### src/rtl/calc_bin2bcd_if.sv
// Handshake bundle between the calculator adder stage and the BCD display feed.
// Carries the optional leading-zero blank vector when CALC_BCD_BLANK_EN is defined.
interface calc_bin2bcd_if #(
  parameter int N      = 4,
  parameter int DIGITS = 2
);
  logic                  start;
  logic [N-1:0]          sum;
  logic                  cout;
  logic [4*DIGITS-1:0]   bcd;
  logic                  busy;
  logic                  done;
`ifdef CALC_BCD_BLANK_EN
  logic [DIGITS-1:0]     blank;

  modport master (output start, sum, cout, input bcd, busy, done, blank);
  modport slave  (input start, sum, cout, output bcd, busy, done, blank);
`else
  modport master (output start, sum, cout, input bcd, busy, done);
  modport slave  (input start, sum, cout, output bcd, busy, done);
`endif
endinterface

### src/rtl/calc_bin2bcd.sv
// Sequential double-dabble converter: {cout,sum} -> packed BCD, one bit per clock.
// Optional macro CALC_BCD_BLANK_EN adds a leading-zero blank vector on the bus.
module calc_bin2bcd #(
  parameter int N      = 4,
  parameter int DIGITS = 2
) (
  input logic           clk,
  input logic           rst,
  calc_bin2bcd_if.slave bus
);
  localparam int BW = 4 * DIGITS;
  localparam int CW = $clog2(N + 2);
  localparam logic [CW-1:0] LAST = CW'(N);

  typedef enum logic {IDLE, SHIFT} state_t;

  state_t          state_reg, state_next;
  logic [N:0]      bin_reg;
  logic [BW-1:0]   work_reg;
  logic [BW-1:0]   bcd_reg;
  logic [CW-1:0]   count_reg;
  logic            done_reg;
  logic [BW-1:0]   adj;
  logic [BW-1:0]   work_next;
  logic [N:0]      bin_next;
  logic            last_shift;

  // Add-3 correction on every working digit before the shift
  generate
    for (genvar gi = 0; gi < DIGITS; gi++) begin : g_adj
      assign adj[4*gi +: 4] = (work_reg[4*gi +: 4] >= 4'd5) ?
                              work_reg[4*gi +: 4] + 4'd3 : work_reg[4*gi +: 4];
    end
  endgenerate

  assign work_next  = {adj[BW-2:0], bin_reg[N]};
  assign bin_next   = {bin_reg[N-1:0], 1'b0};
  assign last_shift = (count_reg == LAST);

`ifdef CALC_BCD_BLANK_EN
  logic [DIGITS-1:0] digit_zero;
  logic [DIGITS-1:0] blank_next;
  logic [DIGITS-1:0] blank_reg;

  // A digit is blanked only when it and every digit above it are zero
  generate
    for (genvar gi = 0; gi < DIGITS; gi++) begin : g_zero
      assign digit_zero[gi] = (work_next[4*gi +: 4] == 4'd0);
    end
    for (genvar gi = 1; gi < DIGITS; gi++) begin : g_blank
      assign blank_next[gi] = &digit_zero[DIGITS-1:gi];
    end
  endgenerate
  assign blank_next[0] = 1'b0;

  always_ff @(posedge clk or posedge rst) begin
    if (rst) begin
      blank_reg <= '0;
    end else if (state_reg == SHIFT && last_shift) begin
      blank_reg <= blank_next;
    end
  end

  always_comb begin
    bus.blank = blank_reg;
  end
`endif

  always_ff @(posedge clk or posedge rst) begin
    if (rst) begin
      state_reg <= IDLE;
    end else begin
      state_reg <= state_next;
    end
  end

  always_comb begin
    state_next = state_reg;
    case (state_reg)
      IDLE:    if (bus.start) state_next = SHIFT;
      SHIFT:   if (last_shift) state_next = IDLE;
      default: state_next = IDLE;
    endcase
  end

  always_ff @(posedge clk or posedge rst) begin
    if (rst) begin
      bin_reg   <= '0;
      work_reg  <= '0;
      bcd_reg   <= '0;
      count_reg <= '0;
      done_reg  <= 1'b0;
    end else begin
      done_reg <= 1'b0;
      case (state_reg)
        IDLE: begin
          if (bus.start) begin
            bin_reg   <= {bus.cout, bus.sum};
            work_reg  <= '0;
            count_reg <= '0;
          end
        end
        SHIFT: begin
          work_reg  <= work_next;
          bin_reg   <= bin_next;
          count_reg <= count_reg + CW'(1);
          // The result register only moves on the completion edge
          if (last_shift) begin
            bcd_reg  <= work_next;
            done_reg <= 1'b1;
          end
        end
        default: ;
      endcase
    end
  end

  always_comb begin
    bus.busy = (state_reg == SHIFT);
    bus.done = done_reg;
    bus.bcd  = bcd_reg;
  end
endmodule

### src/flat_wrapper.sv
// flat-port wrapper written by rule: the top's interface ports become plain ports
module calc_bin2bcd_flat 
#(
  parameter int N      = 4,
  parameter int DIGITS = 2
)
  (clk, rst, bus_start, bus_sum, bus_cout, bus_bcd, bus_busy, bus_done);
  calc_bin2bcd_if #(.N(N), .DIGITS(DIGITS)) bus_i ();
  input logic clk;
  input logic rst;
  input wire logic [$bits(bus_i.start)-1:0] bus_start;
  input wire logic [$bits(bus_i.sum)-1:0] bus_sum;
  input wire logic [$bits(bus_i.cout)-1:0] bus_cout;
  output wire logic [$bits(bus_i.bcd)-1:0] bus_bcd;
  output wire logic [$bits(bus_i.busy)-1:0] bus_busy;
  output wire logic [$bits(bus_i.done)-1:0] bus_done;
  assign bus_i.start = bus_start;
  assign bus_i.sum = bus_sum;
  assign bus_i.cout = bus_cout;
  assign bus_bcd = bus_i.bcd;
  assign bus_busy = bus_i.busy;
  assign bus_done = bus_i.done;
  calc_bin2bcd #(.N(N), .DIGITS(DIGITS)) u_core (.clk(clk), .rst(rst), .bus(bus_i));
endmodule
### config.mk
export PLATFORM = ihp-sg13g2
export DESIGN_NAME = calc_bin2bcd_flat
export DESIGN_NICKNAME = d
export VERILOG_FILES = /design/src/rtl/calc_bin2bcd_if.sv /design/src/rtl/calc_bin2bcd.sv /design/src/flat_wrapper.sv
export SDC_FILE = /design/constraint.sdc
export NUM_CORES = 1
export LEC_CHECK = 0
export ABC_AREA = 1
export BUFFER_PORTS_ARGS = -buffer_cell sg13g2_buf_2
export CORE_MARGIN = 35
export CORE_UTILIZATION = 35
export DETAILED_ROUTE_END_ITERATION = 12
export PLACE_DENSITY_LB_ADDON = 0.3
export RECOVER_POWER = 100
export SYNTH_ARGS = -nofsm -noshare
export SYNTH_HDL_FRONTEND = slang
export SYNTH_SLANG_ARGS = --single-unit
### constraint.sdc
create_clock -name clk -period 1.48 [get_ports clk]
set_input_delay 0.148 -clock clk [delete_from_list [all_inputs] [get_ports clk]]
set_output_delay 0.148 -clock clk [all_outputs]
set_load 0.02 [all_outputs]
==> metrics.md, run 1 <==
| Metric | Value |
|---|---|
| Latest clock arrival within the worst-skew pair | `0.19 ns` |
| Largest net degree at the start of global routing | `9` |
| Yosys warning count | `1` |
| Share of layout cells above drive strength 1 | `10.7%` |
| Row cnt | `19` |
| Crit Reg-Reg Startpoint | `u_core.count_reg[0]` |
| CP required | `between 1.5 and 2 ns` |
| GP Congestion | `0.493` |
| Yosys top cell by area | `dfrbpq_1` |
| Post-CTS Resized | `0` |
| Final Cycle Share | `77.5%` |
| Leakage power total | `209 nW` |
| Crit path DAT | `1.23 ns` |
| Worst-path cell chain | `nor2_1 -> nand3_1 -> inv_1 -> buf_2 -> mux2_2` |
| N_taps | `0` |
| Height of the die | `148 microns` |
| Max frequency | `872 MHz` |
| Final setup vio count | `0` |
| Antenna cells | `0` |
| Worst min-delay path class | `input pin to flip-flop` |
| DIE WIDTH | `148 microns` |
| Crit end category | `flip-flop` |
| First-pass GRT wire length | `5.96 mm` |
| Worst-Margin Slew | `0.218 ns` |
| Max cap viols | `0` |
| Final TNS setup | `0 ns` |
| Reg area | `1270 sq um` |
| Status | `finished, final reports clean` |
| Flop and latch count out of synthesis | `26` |
| # IOs | `18` |
| Max incr delay on CP | `0.21 ns` |
| Worst reg2reg path depth | `5` |
| WHS Endpoint | `u_core.bin_reg[0]` |
| Crit-path max FO | `7` |
| Synth top area cells | `dfrbpq_1 (59%), nand2_1 (15%), o21ai_1 (5.1%)` |
| Mapped Area | `2140 sq um` |
| CTS root buffer | `buf_4` |
| Final wirelength | `3.82 mm` |
| RSZ-0062 raised after global routing | `no` |
| DR vias | `879` |
| Final min period | `1.15 ns` |
| Pwr/cell area | `1070 nW/um^2` |
| Hold Violations, Final | `0` |
| Reg2reg setup slack | `0.33 ns` |
| Post-CTS Setup Bufs | `0` |
| Mapped Avg Cell Area | `about 16 sq um` |
| Gr ovfl total | `0` |
| Area Growth Syn to Fin | `10.4%` |
| Hold path start | `bus_sum[0]` |
| Number of global-route vias before repair | `~970` |
| Post-CTS Hold Buffers | `0` |
| Final worst setup slack | `0.333 ns` |
| Starting Density | `38.3%` |
| Place WS | `0.448 ns` |
| Full die area | `22,000 sq um` |
| Placed cell area | `2320 sq um` |
| DRT iter0 DRCs | `22` |
| PortBufs | `17` |
| Hold slack | `0.119 ns` |
| CP max stage cell | `dfrbpq_1` |
| Share of the synthesized area in the top cell type | `approximately 59%` |
| Max Root-Sink Buffers | `2` |
| Post-synthesis cell count | `130` |
| Fin area | `2360 sq um` |
| Mapped Nets | `138` |
| Critical path class | `flip-flop to flip-flop` |
| WL/cell | `24.0 microns` |
| Vias per cell | `5.53` |
| NumNets Final | `167` |
| Gr usage total | `2.46%` |
| DR pass1 iterations | `4` |
| Residual DRC count | `0` |
| Slew HR | `91.3%` |
| Worst R2R End | `u_core.bus.bcd[3]` |
| CTS H-tree depth | `2` |
| Startpoint Class | `flip-flop` |
| Final Slew Violations | `0` |
| CORE AREA | `5580 sq um` |
| Post-synth cell types | `18` |
| Num CTS Buffers | `5` |
| # clock sinks | `26` |
| Post-Route Skew | `0.00327 ns` |
| Detail Route Antenna Nets | `0` |
| Worst ir drop on vdd | `between 5 and 6 mV` |
| DP HPWL | `between 3 and 4 mm` |
| Clk pin slew, worst setup/hold paths | `0.05 ns` |
| TritonCTS clock tree | `done` |
| Hold depth | `3` |
| Max-fanout violation count | `0` |
| Post-synthesis sequential area ratio | `59.5%` |
| Layout fillers | `355` |
| Multi-input logic area | `around 720 sq um` |
| Initial antenna violation count | `0` |
[layout make-up]
class	count	share of cell area [%]
Multi-Input combinational cell	84	30.4
Timing Repair Buffer	25	8.29
Clock buffer	5	3.07
Inverter	17	3.91
Sequential cell	26	53.9
Clock inverter	2	0.460
[power breakdown]
part           switching [mW]  total [mW]  internal, mW
clock network           0.144       0.273         0.129
logic                   0.484       0.760         0.276
registers               0.109        1.49          1.38
[worst max-delay path by stage]
| stage | start | endpoint | slack, ns | cells after the start |
|---|---|---|---|---|
| 2_1_floorplan | u_core.bus.busy | u_core.bus.bcd[3] | 0.62 | 3 |
| 6_report | u_core.count_reg[0] | u_core.bus.bcd[3] | 0.33 | 5 |
| 4_1_cts | u_core.count_reg[0] | u_core.bus.bcd[3] | 0.43 | 5 |
| 5_1_grt | u_core.count_reg[0] | u_core.bus.bcd[3] | 0.25 | 5 |
| 3_3_place_gp | u_core.count_reg[0] | u_core.bus.bcd[7] | 0.48 | 5 |
| 3_5_place_dp | u_core.count_reg[0] | u_core.bus.bcd[3] | 0.45 | 5 |
[critical path, delay by kind of cell, from the launching register on]
family	cells	cell delay (ns)
buffers and inverters	2	0.34
AND/OR/NAND/NOR	2	0.29
flip-flops	1	0.21
multiplexers	1	0.19
[per-stage QoR]
step / instances / power (mW) / util [%]
floorplan: 130 / 2.07 / -
global placement: 152 / 2.29 / 41.5
detailed placement: 152 / 2.32 / 41.5
CTS: 159 / 2.60 / 43.0
global route: 159 / 2.68 / 42.3
finish: 159 / 2.52 / 42.3
[cell usage after synthesis]
library cell and instances:
buf_8 1, inv_1 15, xnor2_1 3, nor2b_1 2, nand3_1 6, mux2_2 2, dfrbpq_1 26, a21oi_1 4
nor2_2 2, a21oi_2 1, nand2_2 2, inv_2 1, inv_4 1, nand2_1 43, nor2_1 5, buf_1 2
o21ai_1 12, a22oi_1 2
[cell families after synthesis]
kind of cell / count (synthesis) / synth area share [%]
simple gates: 60 / 21.7
compound gates: 19 / 8.47
buf+inv: 20 / 6.44
flops: 26 / 59.5
mux: 2 / 1.86
xor+xnor: 3 / 2.03
[layout by cell type, fill, tap and decap left out]
cell type,netlist,layout
nand2_1,43,44
dfrbpq_1,26,26
inv_1,15,19
buf_1,2,17
o21ai_1,12,12
buf_2,0,8
nor2_1,5,7
nand3_1,6,6
buf_4,0,5
a21oi_1,4,4
xnor2_1,3,3
nor2b_1,2,2
mux2_2,2,2
a22oi_1,2,2
nand2_2,2,1
a21oi_2,1,1
[layer usage]
layer	GRT usage (%)	vias up	wire, microns
Metal5	0	-	0
Metal4	0	0	12
Metal3	4.82	6	1940
Metal2	5.01	386	1860
Metal1	-	487	-
No activity file was read; power rests on OpenSTA's default activity.
==> inputs of run 2 (changes only) <==
--- a/config.mk
+++ b/config.mk
@@ -5,7 +5,7 @@
 export SDC_FILE = /design/constraint.sdc
 export NUM_CORES = 1
 export LEC_CHECK = 0
-export ABC_AREA = 1
+export ABC_AREA = 0
 export BUFFER_PORTS_ARGS = -buffer_cell sg13g2_buf_2
 export CORE_MARGIN = 35
 export CORE_UTILIZATION = 35
==> constraint.sdc (replaced) <==
create_clock -name clk -period 1 [get_ports clk]
set_input_delay 0.1 -clock clk [delete_from_list [all_inputs] [get_ports clk]]
set_output_delay 0.1 -clock clk [all_outputs]
set_load 0.02 [all_outputs]
==> run 2 against run 1 <==
Maximum frequency rose by 21%. Power rose by 51%. Clock power rose by 48%. First-iteration DRC count rose by 45%. Critical path depth did not move. Area after synthesis rose by 4.7%. Global-route usage barely moved. Register-to-register slack got worse by 0.28 ns. Count of clock-buffer cells in the layout did not move. Sequential power rose by 51%. Routed wire length rose by 5.1%. Critical path type unchanged. Highest routed layer unchanged.
==> metrics.md, run 2 <==
| Metric | Value |
|---|---|
| Worst ir drop on vdd | `13.3 mV (was 5.01 mV)` |
| Number of global-route vias before repair | `975 (was 972)` |
| Post-synthesis cell count | `124 (was 130)` |
| Max cap viols | `0 (unchanged)` |
| Post-synth cell types | `20 (was 18)` |
| Post-Route Skew | `0.00272 ns (was 0.00327 ns)` |
| CORE AREA | `6020 sq um (was 5580 sq um)` |
| Yosys warning count | `1 (unchanged)` |
| Metal2 Routed Length | `2.03 mm (was 1.86 mm)` |
| Yosys top cell by area | `dfrbpq_1 (unchanged)` |
| N_taps | `0 (unchanged)` |
| Hold slack | `0.0755 ns (was 0.119 ns)` |
| Final Slew Violations | `0 (unchanged)` |
| Synth top area cells | `dfrbpq_1 (57%), mux2_1 (7.3%), nand2_1 (6.5%) (was dfrbpq_1 (59%), nand2_1 (15%), o21ai_1 (5.1%))` |
| DR pass1 iterations | `4 (unchanged)` |
| Hold path start | `bus_sum[0] (unchanged)` |
| Pwr/cell area | `1510 nW/um^2 (was 1070 nW/um^2)` |
| Final Cycle Share | `94.8% (was 77.5%)` |
| Most frequent cell after synthesis | `dfrbpq_1 (was nand2_1)` |
| Crit Reg-Reg Startpoint | `u_core.bus.busy (was u_core.count_reg[0])` |
| Prevailing post-synth register cell | `dfrbpq_1 (unchanged)` |
| CTS root buffer | `buf_4 (unchanged)` |
| First-pass GRT wire length | `6.10 mm (was 5.96 mm)` |
| Max frequency | `1060 MHz (was 872 MHz)` |
| CTS H-tree depth | `2 (unchanged)` |
| Critical path class | `flip-flop to flip-flop (unchanged)` |
| TritonCTS clock tree | `done (unchanged)` |
| NumNets Final | `168 (was 167)` |
| Final setup vio count | `0 (unchanged)` |
| Final TNS setup | `0 ns (unchanged)` |
| Initial antenna violation count | `0 (unchanged)` |
| Max Root-Sink Buffers | `2 (unchanged)` |
| Starting Density | `37.2% (was 38.3%)` |
| Crit end category | `flip-flop (unchanged)` |
| Startpoint Class | `flip-flop (unchanged)` |
| Hold Violations, Final | `0 (unchanged)` |
| Hold depth | `3 (unchanged)` |
| Synth top cells by count | `dfrbpq_1 (26), nand2_1 (20), o21ai_1 (16) (was nand2_1 (43), dfrbpq_1 (26), inv_1 (15))` |
| DIE WIDTH | `150 microns (was 148 microns)` |
| Worst-Margin Slew | `0.210 ns (was 0.218 ns)` |
| Row cnt | `20 (was 19)` |
| Max-fanout violation count | `0 (unchanged)` |
| Most frequent cells in the layout | `dfrbpq_1 (26), buf_1 (23), nand2_1 (20) (was nand2_1 (44), dfrbpq_1 (26), inv_1 (19))` |
| Gr ovfl total | `0 (unchanged)` |
| Post-CTS Hold Buffers | `0 (unchanged)` |
| Mapped Avg Cell Area | `18.1 sq um (was 16.5 sq um)` |
| Layout Utilization | `41.9% (was 42.3%)` |
| Mapped Area | `2240 sq um (was 2140 sq um)` |
| Reg2reg setup slack | `0.05 ns (was 0.33 ns)` |
| Antenna cells | `0 (unchanged)` |
| Crit path DAT | `1.02 ns (was 1.23 ns)` |
| WL/cell | `25.1 microns (was 24.0 microns)` |
| Area Growth Syn to Fin | `12.5% (was 10.4%)` |
| RSZ-0062 raised after global routing | `no (unchanged)` |
| Share of layout cells above drive strength 1 | `11.3% (was 10.7%)` |
| Final min period | `0.948 ns (was 1.15 ns)` |
| GP Congestion | `0.507 (was 0.493)` |
| Most common cell after layout, fill and taps aside | `dfrbpq_1 (was nand2_1)` |
| Largest net degree at the start of global routing | `9 (unchanged)` |
| Share of the synthesized area in the top cell type | `56.8% (was 59.5%)` |
| Layout fillers | `385 (was 355)` |
| # IOs | `18 (unchanged)` |
| WL Metal4 | `18 microns (was 12 microns)` |
| Num CTS Buffers | `5 (unchanged)` |
| Leakage power total | `228 nW (was 209 nW)` |
| Residual DRC count | `0 (unchanged)` |
| Clk pin slew, worst setup/hold paths | `0.05 ns (about the same)` |
| PortBufs | `17 (unchanged)` |
| Status | `finished, final reports clean (unchanged)` |
| # clock sinks | `26 (unchanged)` |
| Worst R2R End | `u_core.bus.bcd[2] (was u_core.bus.bcd[3])` |
| Full die area | `22,500 sq um (was 22,000 sq um)` |
| Detail Route Antenna Nets | `0 (unchanged)` |
| Latest clock arrival within the worst-skew pair | `0.19 ns (about the same)` |
| CP required | `1.07 ns (was 1.56 ns)` |
| Height of the die | `150 microns (was 148 microns)` |
| DR vias | `950 (was 879)` |
| Post-synthesis sequential area ratio | `56.8% (was 59.5%)` |
| DRT iter0 DRCs | `32 (was 22)` |
| Slew HR | `91.6% (was 91.3%)` |
| Flop and latch count out of synthesis | `26 (unchanged)` |
| Final wirelength | `4.01 mm (was 3.82 mm)` |
| Mapped Nets | `132 (was 138)` |
| Gr usage total | `2.45% (was 2.46%)` |
| Worst reg2reg path depth | `5 (unchanged)` |
| Worst min-delay path class | `input pin to flip-flop (unchanged)` |
| WHS Endpoint | `u_core.bin_reg[0] (unchanged)` |
| Crit-path max FO | `4 (was 7)` |
| DP HPWL | `3.20 mm (was 3.10 mm)` |
| Vias per cell | `5.94 (was 5.53)` |
| Metal3 wire length | `1.97 mm (was 1.94 mm)` |
run 2: changes by cell type after synthesis, moves of 5 or more:
cell,before,now
a21oi_1,4,15
mux2_1,0,9
and2_1,0,6
nand2_1,43,20
nor2_1,5,10
inv_1,15,5
run 2: per-layer routing:
metal	vias up	global-route usage [%]	part of all wire, %
Metal5	-	0	0
Metal3	5	4.45	49
Metal1	512	-	-
Metal4	0	0	0.45
Metal2	433	5.44	50
run 2: cells by family (layout without fill, tap and decap cells):
kind of cell	after synthesis	count (layout)	synth area share, %
AOI/OAI and AO/OA	34	34	14.2
xor gates and xnor gates	2	2	1.29
buffers and inverters	11	47	5.18
DFF	26	26	56.8
muxes	9	9	7.28
and+or+nand+nor	42	42	15.3
run 2: timing repair:
item,in CTS,in global routing
pin swaps,1,1
cloned,0,0
setup buffers,1,1
hold endpoints to repair,0,0
gates resized for setup,1,1
setup endpoints to repair,2,9
run 2: how the worst max path moves through the flow:
| stage | to | slack, ns | from | cells after the start |
|---|---|---|---|---|
| after floorplan | u_core.bus.bcd[0] | 0.01 | u_core.bus.busy | 5 |
| after global placement | u_core.bus.bcd[0] | 0.04 | u_core.bus.busy | 4 |
| after detailed placement | u_core.bus.bcd[0] | 0.02 | u_core.bus.busy | 4 |
| after CTS | u_core.bus.bcd[0] | 0.01 | u_core.bus.busy | 4 |
| after global routing | u_core.bus.bcd[2] | 0.02 | u_core.bus.busy | 5 |
| final | u_core.bus.bcd[2] | 0.05 | u_core.bus.busy | 5 |
run 2: critical path, stage by stage (launching register included):
cell      delay [ns]
dfrbpq_1        0.25
inv_8           0.04
nor4_2          0.11
buf_2           0.13
buf_1           0.12
mux2_1          0.18
run 2: per-stage QoR:
| step | worst slack (ns) | area (sq um) | instances | power, mW |
|---|---|---|---|---|
| floorplan | 0.0144 | 2240 | 124 | 3.10 |
| global placement | 0.0359 | 2440 | 151 | 3.42 |
| detailed placement | 0.0181 | 2440 | 151 | 3.47 |
| CTS | 0.0129 | 2530 | 159 | 3.88 |
| global route | 0.0174 | 2520 | 160 | 4.04 |
| finish | 0.0522 | 2520 | 160 | 3.81 |
run 2: power breakdown:
part           switching (mW)  internal, mW
Sequential              0.232          2.02
Combinational           0.647         0.514
Clock                   0.212         0.191
Total                    1.09          2.72
run 2: area by class of cell:
cell class | instances | area (sq um) | share of cell area (%)
flip-flops and latches | 26 | 1270 | 50.5
multi-input cells | 87 | 853 | 33.8
repair buffers | 34 | 267 | 10.6
clock buffers | 5 | 72.6 | 2.88
inverters | 6 | 45.4 | 1.80
clock inverters | 2 | 10.9 | 0.432
